`src/rtl/regfile_pkg.sv`:
```
// Shared widths, opcodes and pipeline-stage records for the register-file controller.
package regfile_pkg;

   localparam int DATA_W = 16;
   localparam int ADDR_W = 4;

   typedef logic [2:0]        op_t;
   typedef logic [DATA_W-1:0] data_t;
   typedef logic [ADDR_W-1:0] addr_t;

   localparam op_t OP_NOP = 3'd0;
   localparam op_t OP_ADD = 3'd1;
   localparam op_t OP_SUB = 3'd2;
   localparam op_t OP_AND = 3'd3;
   localparam op_t OP_OR  = 3'd4;
   localparam op_t OP_XOR = 3'd5;
   localparam op_t OP_LDI = 3'd6;
   localparam op_t OP_MOV = 3'd7;

   typedef struct packed {
      logic  vld;
      op_t   op;
      addr_t dst;
      data_t a;
      data_t b;
      data_t imm;
   } ex_t;

   typedef struct packed {
      logic  vld;
      logic  wr;
      addr_t dst;
      data_t dat;
   } wb_t;

   function automatic logic writes_back(input op_t op);
      return op != OP_NOP;
   endfunction

endpackage

```
`src/rtl/regfile_ctrl_if.sv`:
```
// Command, register-file and result signals of the controller; slave = controller side.
interface regfile_ctrl_if;
   import regfile_pkg::*;

   logic  cmdValid;
   logic  cmdReady;
   op_t   cmdOp;
   addr_t cmdDst;
   addr_t cmdSrcA;
   addr_t cmdSrcB;
   data_t cmdImm;
   logic  hold;

   addr_t readAddrA;
   addr_t readAddrB;
   data_t readDataA;
   data_t readDataB;

   logic  writeEnable;
   addr_t writeAddr;
   data_t writeData;

   logic  resValid;
   data_t resData;

   modport slave (
      input  cmdValid, cmdOp, cmdDst, cmdSrcA, cmdSrcB, cmdImm, hold,
      input  readDataA, readDataB,
      output cmdReady, readAddrA, readAddrB,
      output writeEnable, writeAddr, writeData, resValid, resData
   );

   modport master (
      output cmdValid, cmdOp, cmdDst, cmdSrcA, cmdSrcB, cmdImm, hold,
      output readDataA, readDataB,
      input  cmdReady, readAddrA, readAddrB,
      input  writeEnable, writeAddr, writeData, resValid, resData
   );

endinterface

```
`src/rtl/regfile_alu.sv`:
```
// Combinational ALU: op/a/b/imm -> result, zero latency, arithmetic modulo 2^DATA_W.
module regfile_alu
   import regfile_pkg::*;
(
   input  op_t   op,
   input  data_t a,
   input  data_t b,
   input  data_t imm,
   output data_t result
);

   always_comb begin
      result = '0;
      case (op)
         OP_ADD:  result = a + b;
         OP_SUB:  result = a - b;
         OP_AND:  result = a & b;
         OP_OR:   result = a | b;
         OP_XOR:  result = a ^ b;
         OP_LDI:  result = imm;
         OP_MOV:  result = a;
         default: result = '0;
      endcase
   end

endmodule

```
`src/rtl/regfile_ctrl.sv`:
```
// ACC -> EX -> WB pipeline in front of a 2R/1W register file; write 2 cycles after accept.
// Only back-pressure is hold, which freezes EX/WB and suppresses the write while forwarding stays live.
module regfile_ctrl (
   input  logic           CLK,
   input  logic           nRST,
   regfile_ctrl_if.slave  bus
);
   import regfile_pkg::*;

   ex_t   ex_q;
   wb_t   wb_q;
   data_t ex_res;
   data_t opnd_a;
   data_t opnd_b;
   logic  advance;

   assign advance       = !bus.hold;
   assign bus.cmdReady  = advance;
   assign bus.readAddrA = bus.cmdSrcA;
   assign bus.readAddrB = bus.cmdSrcB;

   regfile_alu u_alu (
      .op     (ex_q.op),
      .a      (ex_q.a),
      .b      (ex_q.b),
      .imm    (ex_q.imm),
      .result (ex_res)
   );

   // Youngest producer wins: EX result, then the pending WB write, then the file itself.
   function automatic data_t fwd(input addr_t src, input data_t rf_dat,
                                 input ex_t ex, input data_t ex_dat, input wb_t wb);
      data_t v;
      if (ex.vld && writes_back(ex.op) && ex.dst == src)
         v = ex_dat;
      else if (wb.vld && wb.wr && wb.dst == src)
         v = wb.dat;
      else
         v = rf_dat;
      return v;
   endfunction

   always_comb begin
      opnd_a = fwd(bus.cmdSrcA, bus.readDataA, ex_q, ex_res, wb_q);
      opnd_b = fwd(bus.cmdSrcB, bus.readDataB, ex_q, ex_res, wb_q);
   end

   always_ff @(posedge CLK or negedge nRST) begin
      if (!nRST) begin
         ex_q <= '0;
         wb_q <= '0;
      end else if (advance) begin
         ex_q.vld <= bus.cmdValid;
         if (bus.cmdValid) begin
            ex_q.op  <= bus.cmdOp;
            ex_q.dst <= bus.cmdDst;
            ex_q.a   <= opnd_a;
            ex_q.b   <= opnd_b;
            ex_q.imm <= bus.cmdImm;
         end
         wb_q.vld <= ex_q.vld;
         wb_q.wr  <= ex_q.vld && writes_back(ex_q.op);
         // Bubbles leave the last address/data on the write port untouched.
         if (ex_q.vld) begin
            wb_q.dst <= ex_q.dst;
            wb_q.dat <= ex_res;
         end
      end
   end

   assign bus.writeEnable = wb_q.vld && wb_q.wr && advance;
   assign bus.writeAddr   = wb_q.dst;
   assign bus.writeData   = wb_q.dat;
   assign bus.resValid    = bus.writeEnable;
   assign bus.resData     = wb_q.dat;

endmodule

```
`src/flat_wrapper.sv`:
```
// flat-port wrapper written by rule: the top's interface ports become plain ports
module regfile_ctrl_flat import regfile_pkg::*;
  (CLK, nRST, bus_cmdValid, bus_cmdOp, bus_cmdDst, bus_cmdSrcA, bus_cmdSrcB, bus_cmdImm, bus_hold, bus_readDataA, bus_readDataB, bus_cmdReady, bus_readAddrA, bus_readAddrB, bus_writeEnable, bus_writeAddr, bus_writeData, bus_resValid, bus_resData);
  regfile_ctrl_if bus_i ();
  input  logic CLK;
  input  logic nRST;
  input wire logic [$bits(bus_i.cmdValid)-1:0] bus_cmdValid;
  input wire logic [$bits(bus_i.cmdOp)-1:0] bus_cmdOp;
  input wire logic [$bits(bus_i.cmdDst)-1:0] bus_cmdDst;
  input wire logic [$bits(bus_i.cmdSrcA)-1:0] bus_cmdSrcA;
  input wire logic [$bits(bus_i.cmdSrcB)-1:0] bus_cmdSrcB;
  input wire logic [$bits(bus_i.cmdImm)-1:0] bus_cmdImm;
  input wire logic [$bits(bus_i.hold)-1:0] bus_hold;
  input wire logic [$bits(bus_i.readDataA)-1:0] bus_readDataA;
  input wire logic [$bits(bus_i.readDataB)-1:0] bus_readDataB;
  output wire logic [$bits(bus_i.cmdReady)-1:0] bus_cmdReady;
  output wire logic [$bits(bus_i.readAddrA)-1:0] bus_readAddrA;
  output wire logic [$bits(bus_i.readAddrB)-1:0] bus_readAddrB;
  output wire logic [$bits(bus_i.writeEnable)-1:0] bus_writeEnable;
  output wire logic [$bits(bus_i.writeAddr)-1:0] bus_writeAddr;
  output wire logic [$bits(bus_i.writeData)-1:0] bus_writeData;
  output wire logic [$bits(bus_i.resValid)-1:0] bus_resValid;
  output wire logic [$bits(bus_i.resData)-1:0] bus_resData;
  assign bus_i.cmdValid = bus_cmdValid;
  assign bus_i.cmdOp = bus_cmdOp;
  assign bus_i.cmdDst = bus_cmdDst;
  assign bus_i.cmdSrcA = bus_cmdSrcA;
  assign bus_i.cmdSrcB = bus_cmdSrcB;
  assign bus_i.cmdImm = bus_cmdImm;
  assign bus_i.hold = bus_hold;
  assign bus_i.readDataA = bus_readDataA;
  assign bus_i.readDataB = bus_readDataB;
  assign bus_cmdReady = bus_i.cmdReady;
  assign bus_readAddrA = bus_i.readAddrA;
  assign bus_readAddrB = bus_i.readAddrB;
  assign bus_writeEnable = bus_i.writeEnable;
  assign bus_writeAddr = bus_i.writeAddr;
  assign bus_writeData = bus_i.writeData;
  assign bus_resValid = bus_i.resValid;
  assign bus_resData = bus_i.resData;
  regfile_ctrl u_core (.CLK(CLK), .nRST(nRST), .bus(bus_i));
endmodule
```
`config.mk`:
```
export PLATFORM = ihp-sg13g2
export DESIGN_NAME = regfile_ctrl_flat
export DESIGN_NICKNAME = d
export VERILOG_FILES = /design/src/rtl/regfile_pkg.sv /design/src/rtl/regfile_ctrl_if.sv /design/src/rtl/regfile_alu.sv /design/src/rtl/regfile_ctrl.sv /design/src/flat_wrapper.sv
export SDC_FILE = /design/constraint.sdc
export NUM_CORES = 1
export LEC_CHECK = 0
export BUFFER_PORTS_ARGS = -buffer_cell sg13g2_buf_4
export CAP_MARGIN = 20
export CELL_PAD_IN_SITES_DETAIL_PLACEMENT = 1
export CELL_PAD_IN_SITES_GLOBAL_PLACEMENT = 1
export CORE_UTILIZATION = 45
export DETAILED_ROUTE_END_ITERATION = 12
export PLACE_DENSITY = 0.8
export SYNTH_ARGS = -nofsm -noshare
export SYNTH_HDL_FRONTEND = slang
export SYNTH_SLANG_ARGS = --single-unit
```
`constraint.sdc`:
```
create_clock -name CLK -period 2.8 [get_ports CLK]
set_input_delay 0.28 -clock CLK [delete_from_list [all_inputs] [get_ports CLK]]
set_output_delay 0.28 -clock CLK [all_outputs]
set_load 0.02 [all_outputs]
```
After elaboration in Yosys (flattened, before gate mapping)

Index checks and enable logic that the tools add are counted.

$add $sub $neg: 2
Eq/ne operators: 11
Mux-type cells: 5
Bitwise logic cells: 4
Reduce and logical (&&, ||, !) cells: 11

Operator list:

| kind                 | count |
|---|---|
| $pmux W16 S7         | 1 |
| $mux W16             | 4 |
| $add A16 B16 Y16     | 1 |
| $and A16 B16 Y16     | 1 |
| $eq A4 B4 Y1         | 4 |
| $or A16 B16 Y16      | 1 |
| $sub A16 B16 Y16     | 1 |
| $xor A16 B16 Y16     | 1 |
| $eq A3 B3 Y1 const B | 4 |
| $logic_and A1 B1 Y1  | 7 |
| $eq A3 B2 Y1 const B | 2 |
| $reduce_and A2 Y1    | 2 |
| $eq A3 B1 Y1 const B | 1 |
| $reduce_bool A3 Y1   | 1 |
| $logic_not A1 Y1     | 1 |
| $not A1 Y1           | 1 |

Bits in registers: 78
Output and inout port bits: 47
Word-level logic and storage cells: 43

Depth between registers and ports, before layout

Depth in word-level cells: 4
Gate-level depth with buffers: 16
Depth with buffers taken out: 12

Cells and area by module

Synthesis repeated with hierarchy kept, for this count alone.

Cells, all modules: 829
Area, all modules: 11487.9 um2

By module, submodules not included:

| module       | times used | cells an instance | area each (um2) |
|---|---|---|---|
| regfile_ctrl | 1          | 399               | 7308.4 |
| regfile_alu  | 1          | 430               | 4179.5 |

Worst setup path after synthesis

Ideal clock, no wire load.

Kind: register to register
Start point: reg u_core.ex_q[53] (netlist name)
End point: reg u_core.ex_q[31] (netlist name)
Setup time: 0.126 ns
Arrival: 1.886 ns
Data required time: 2.674 ns
Slack: 0.787 ns
Stages on the path, launching flop included: 16
Clock period less this slack: 2.013 ns
Cells stage by stage: dfrbpq_1 nor2b_2 buf_8 nand2_2 buf_8 a21o_1 a221oi_1 or3_1 buf_8 a21oi_2 or4_1 and2_2 o21ai_1 nor2_1 nor4_2 o21ai_1

Longest elaborated chain between the ends: 4

Ends and longest elaborated chain:

| item                                                 | RTL line           | source |
|---|---|---|
| branches (longest 3 deep; another with $pmux W16 S7) | n/a                |  |
| $mux W16 *                                           | regfile_ctrl.sv:34 | `if (ex.vld && writes_back(ex.op) && ex.dst == src)` |

Mark *: on every way between the ends.
A chain may end at the register's enable or synchronous reset.

Final worst setup path

Start point: reg u_core.ex_q[53] (netlist name)
End point: reg u_core.ex_q[28] (netlist name)

Longest elaborated chain between the ends: 4

Ends and longest elaborated chain:

| item                                                 | RTL line |
|---|---|
| branches (longest 3 deep; another with $pmux W16 S7) | n/a |
| $mux W16 *                                           | regfile_ctrl.sv:34 |

Marked as above.

==> key figures <==
Status
  – Result of the run: complete, but fails checks
  – Violated checks: fanout limit

Yosys
  – Share of synthesized area occupied by flip-flops and latches: roughly a third
  – Synthesized area per cell: roughly 14 sq um
  – Total nets after synthesis: roughly 900
  – Yosys warnings: 1
  – Post-synthesis instance area: 11500 sq um
  – Cells taking the most area after synthesis: dfrbpq_1 33%, mux2_1 10%, o21ai_1 8.1%
  – Fraction of synthesized cell area taken by the top area cell type: about a third
  – Gate count of the mapped netlist: between 800 and 900
  – Unique cell type count in the Yosys netlist: 38
  – Cell type with the largest total area after synthesis: dfrbpq_1
  – Main synth FF type: dfrbpq_1
  – Number of synthesized register bits: between 70 and 80

Worst setup path
  – Critical path class: reg -> reg
  – Nature of the critical path startpoint: flop
  – Arrival time at the worst endpoint: 2.67 ns
  – Element type at the critical path end: flop
  – Maximum fanout encountered on the critical timing path: 8
  – Required time reported for the critical path endpoint: a little under 3 ns

Timing
  – Worst setup slack after layout: 0.302 ns
  – Layout Skew: approximately 0.0045 ns
  – Final-report setup violation count: 0
  – Final critical delay including setup and external delays: between 2 and 2.5 ns
  – Fmax: roughly 400 MHz
  – Final Hold Vio Count: 0
  – Number of slew-limit violations in the final report: 0
  – Period utilization: roughly nine tenths
  – Actual slew at the worst max-slew pin: roughly 0.42 ns
  – Slew Limit Headroom: roughly 83%
  – Final setup TNS: 0 ns
  – Max-fanout violation count: 1
  – Worst hold margin: around 0.17 ns
  – Unrepaired setup endpoints after global routing: false

Routing
  – Violation count after the first detailed-routing iteration: 449
  – Vias post-DR: 6413
  – TritonRoute pass-1 iters: 4
  – Antenna-violating nets left: 0
  – Post-detailed-route DRC marker count: 0
  – Routed Wire Length: between 30 and 40 mm
  – Routed length per placed instance: 33.4 um
  – Vias per cell: ~6.9

Place
  – Number of I/O port buffers: between 100 and 150
  – Estimated wirelength of the detail-placed design: roughly 25 mm
  – Number of instances in the placed design: ~900
  – Worst setup timing slack at the placement stage: between 0.2 and 0.25 ns
  – GP Congestion: between 0.6 and 0.7

Pwr
  – Static Leakage: 0.703 uW
  – Fraction of power spent switching nets: 30.4%
  – Power per Cell Area: around 360 nW/um^2
  – Largest voltage drop on the vdd net: around 10000 uV
  – Clk network pwr share: between 20 and 30%
  – Power Internal: 3340 uW
  – Logic gate share of total power: between 30% and 40%
  – Reported net switching power: 1460 uW
  – Fraction of power consumed by sequential logic: a little over two fifths

Clock network
  – Clock latency on the worst-skew pair: 0.29 ns
  – CTS tree: done
  – H-tree lvl count: 4
  – # clock sinks: between 70 and 80
  – TritonCTS buffer count: 17
  – Clock root cell: buf_8
  – Max Root-Sink Buffers: 2
  – Clock-pin slew on the worst setup and hold paths: roughly 0.030 ns
  – Hold_buf cts: 0

Global routing
  – Global route total overflow: 0
  – Number of antenna violations at the first check in global routing: 0
  – Maximum number of pins on one net before global-route repair: 17
  – Global-route wire length before repair: ~47 mm
  – Total routing usage reported by global routing: a little over a tenth
  – Number of global-route vias before repair: 6790

Floorplanning
  – Die X-Extent: between 150 and 200 um
  – Die span in y: between 150 and 200 um
  – Boundary Pins: approximately 110
  – Core Rows: just over 40
  – Taps Inserted: 0
  – Total die area: approximately 38000 sq um
  – Effective utilization at floorplan: between 40% and 50%
  – Core area: about 25000 sq um

Final layout
  – Non-filler instance count after layout: roughly 930
  – Most common cell after layout, fill and taps aside: buf_4
  – Layout cell share with drive strength beyond 1: roughly 16%
  – Final antenna diode count: 0
  – Synth-to-layout area growth: 17.0%
  – Net count of the finished layout: a little under 1000
  – Commonest cells after routing, fill and taps aside: 113 x buf_4, 103 x o21ai_1, 81 x buf_1, 78 x dfrbpq_1, 74 x nand2_1

Run
  – Number of max-cap violations: 0

Worst hold path
  – Type of the worst min-delay path: in -> reg
## critical path: stages, from the launching register on
cell      delay, ns
dfrbpq_1       0.25
nor2b_2        0.17
buf_1          0.18
buf_1          0.22
a22oi_1        0.13
xnor2_1        0.19
nor2b_1        0.17
or3_1          0.12
a21oi_2        0.05
or4_1          0.25
and2_2         0.12
xnor2_1        0.12
a21oi_1        0.16
a21oi_1        0.12
mux2_1         0.13
## Yosys cell counts (5+ instances only)
| master | instances |
|---|---|
| nor3_1 | 12 |
| xor2_1 | 13 |
| nand4_1 | 12 |
| buf_8 | 5 |
| a221oi_1 | 10 |
| or2_1 | 5 |
| nand3_1 | 30 |
| dfrbpq_1 | 78 |
| a22oi_1 | 37 |
| nand2_1 | 74 |
| buf_1 | 107 |
| nor2b_1 | 26 |
| mux2_1 | 66 |
| buf_2 | 5 |
| or3_1 | 5 |
| a21o_1 | 10 |
| a21oi_1 | 60 |
| xnor2_1 | 39 |
| and2_1 | 28 |
| inv_1 | 19 |
| nor2_1 | 54 |
| o21ai_1 | 103 |
| buf_4 | 8 |
## per-stage QoR
stage	util (%)	area, sq um	total power (uW)
after floorplan	-	11500	3000
after global placement	51.3	12700	3480
after detailed placement	51.3	12700	3540
after CTS	54.4	13400	4800
after global routing	54.5	13500	5000
final	54.5	13500	4800
## layer usage
layer / up-vias / global-route usage, % / wire length [um]
Metal1: 3089 / - / -
Metal2: 3131 / 25.5 / 15300
Metal3: 187 / 17.9 / 14600
Metal4: 6 / 0.151 / 1040
Metal5: - / 0 / 44
## flip-flops by register name, indices dropped and copies added (netlist names)
| name | count |
|---|---|
| u_core.bus.resData | 16 |
| u_core.bus.writeAddr | 4 |
| u_core.ex_q | 56 |
| u_core.wb_q | 2 |
## kinds of logic after synthesis
group / Yosys count / share of synthesized area (%)
flip-flops: 78 / 33.2
multiplexers: 66 / 10.4
buffers and inverters: 145 / 10.2
AND/OR/NAND/NOR: 272 / 20.6
AO/OA/AOI/OAI: 223 / 19.1
XOR/XNOR: 52 / 6.56
## worst paths after layout
kind	from	to	slack (ns)	cells past startpoint
min in group asynchronous	nRST	u_core.bus.resData[3]	0.19	1
hold / removal	bus_cmdOp[2]	u_core.ex_q[54]	0.17	3
setup reg to reg	u_core.ex_q[53]	u_core.ex_q[28]	0.30	14
max in group asynchronous	nRST	u_core.ex_q[7]	1.75	4
setup / recovery	u_core.ex_q[53]	u_core.ex_q[28]	0.30	14
hold reg to reg	u_core.wb_q[21]	u_core.wb_q[21]	0.30	2
## power by group through the flow
stage	combinational [uW]	sequential (uW)	clock, uW
3_3_place_gp	1470	2010	0
5_1_grt	1660	2040	1290
2_1_floorplan	1100	1890	0
3_5_place_dp	1510	2030	0
4_1_cts	1530	2020	1250
6_report	1540	2020	1240
## what timing repair did
| action | in CTS | in global routing |
|---|---|---|
| resized for setup | 0 | 0 |
| setup buffers | 0 | 2 |
| setup endpoints to repair | 0 | 2 |
| hold endpoints to repair | 0 | 0 |
## layout make-up
| class | instances | area (sq um) |
|---|---|---|
| Clock buffer | 17 | 749 |
| Clock inverter | 2 | 10.9 |
| Fill cell | 1690 | 11200 |
| Inverter | 20 | 114 |
| Multi-Input combinational cell | 613 | 6510 |
| Sequential cell | 78 | 3820 |
| Timing Repair Buffer | 196 | 2250 |
Power figures use the tool's default switching activity.
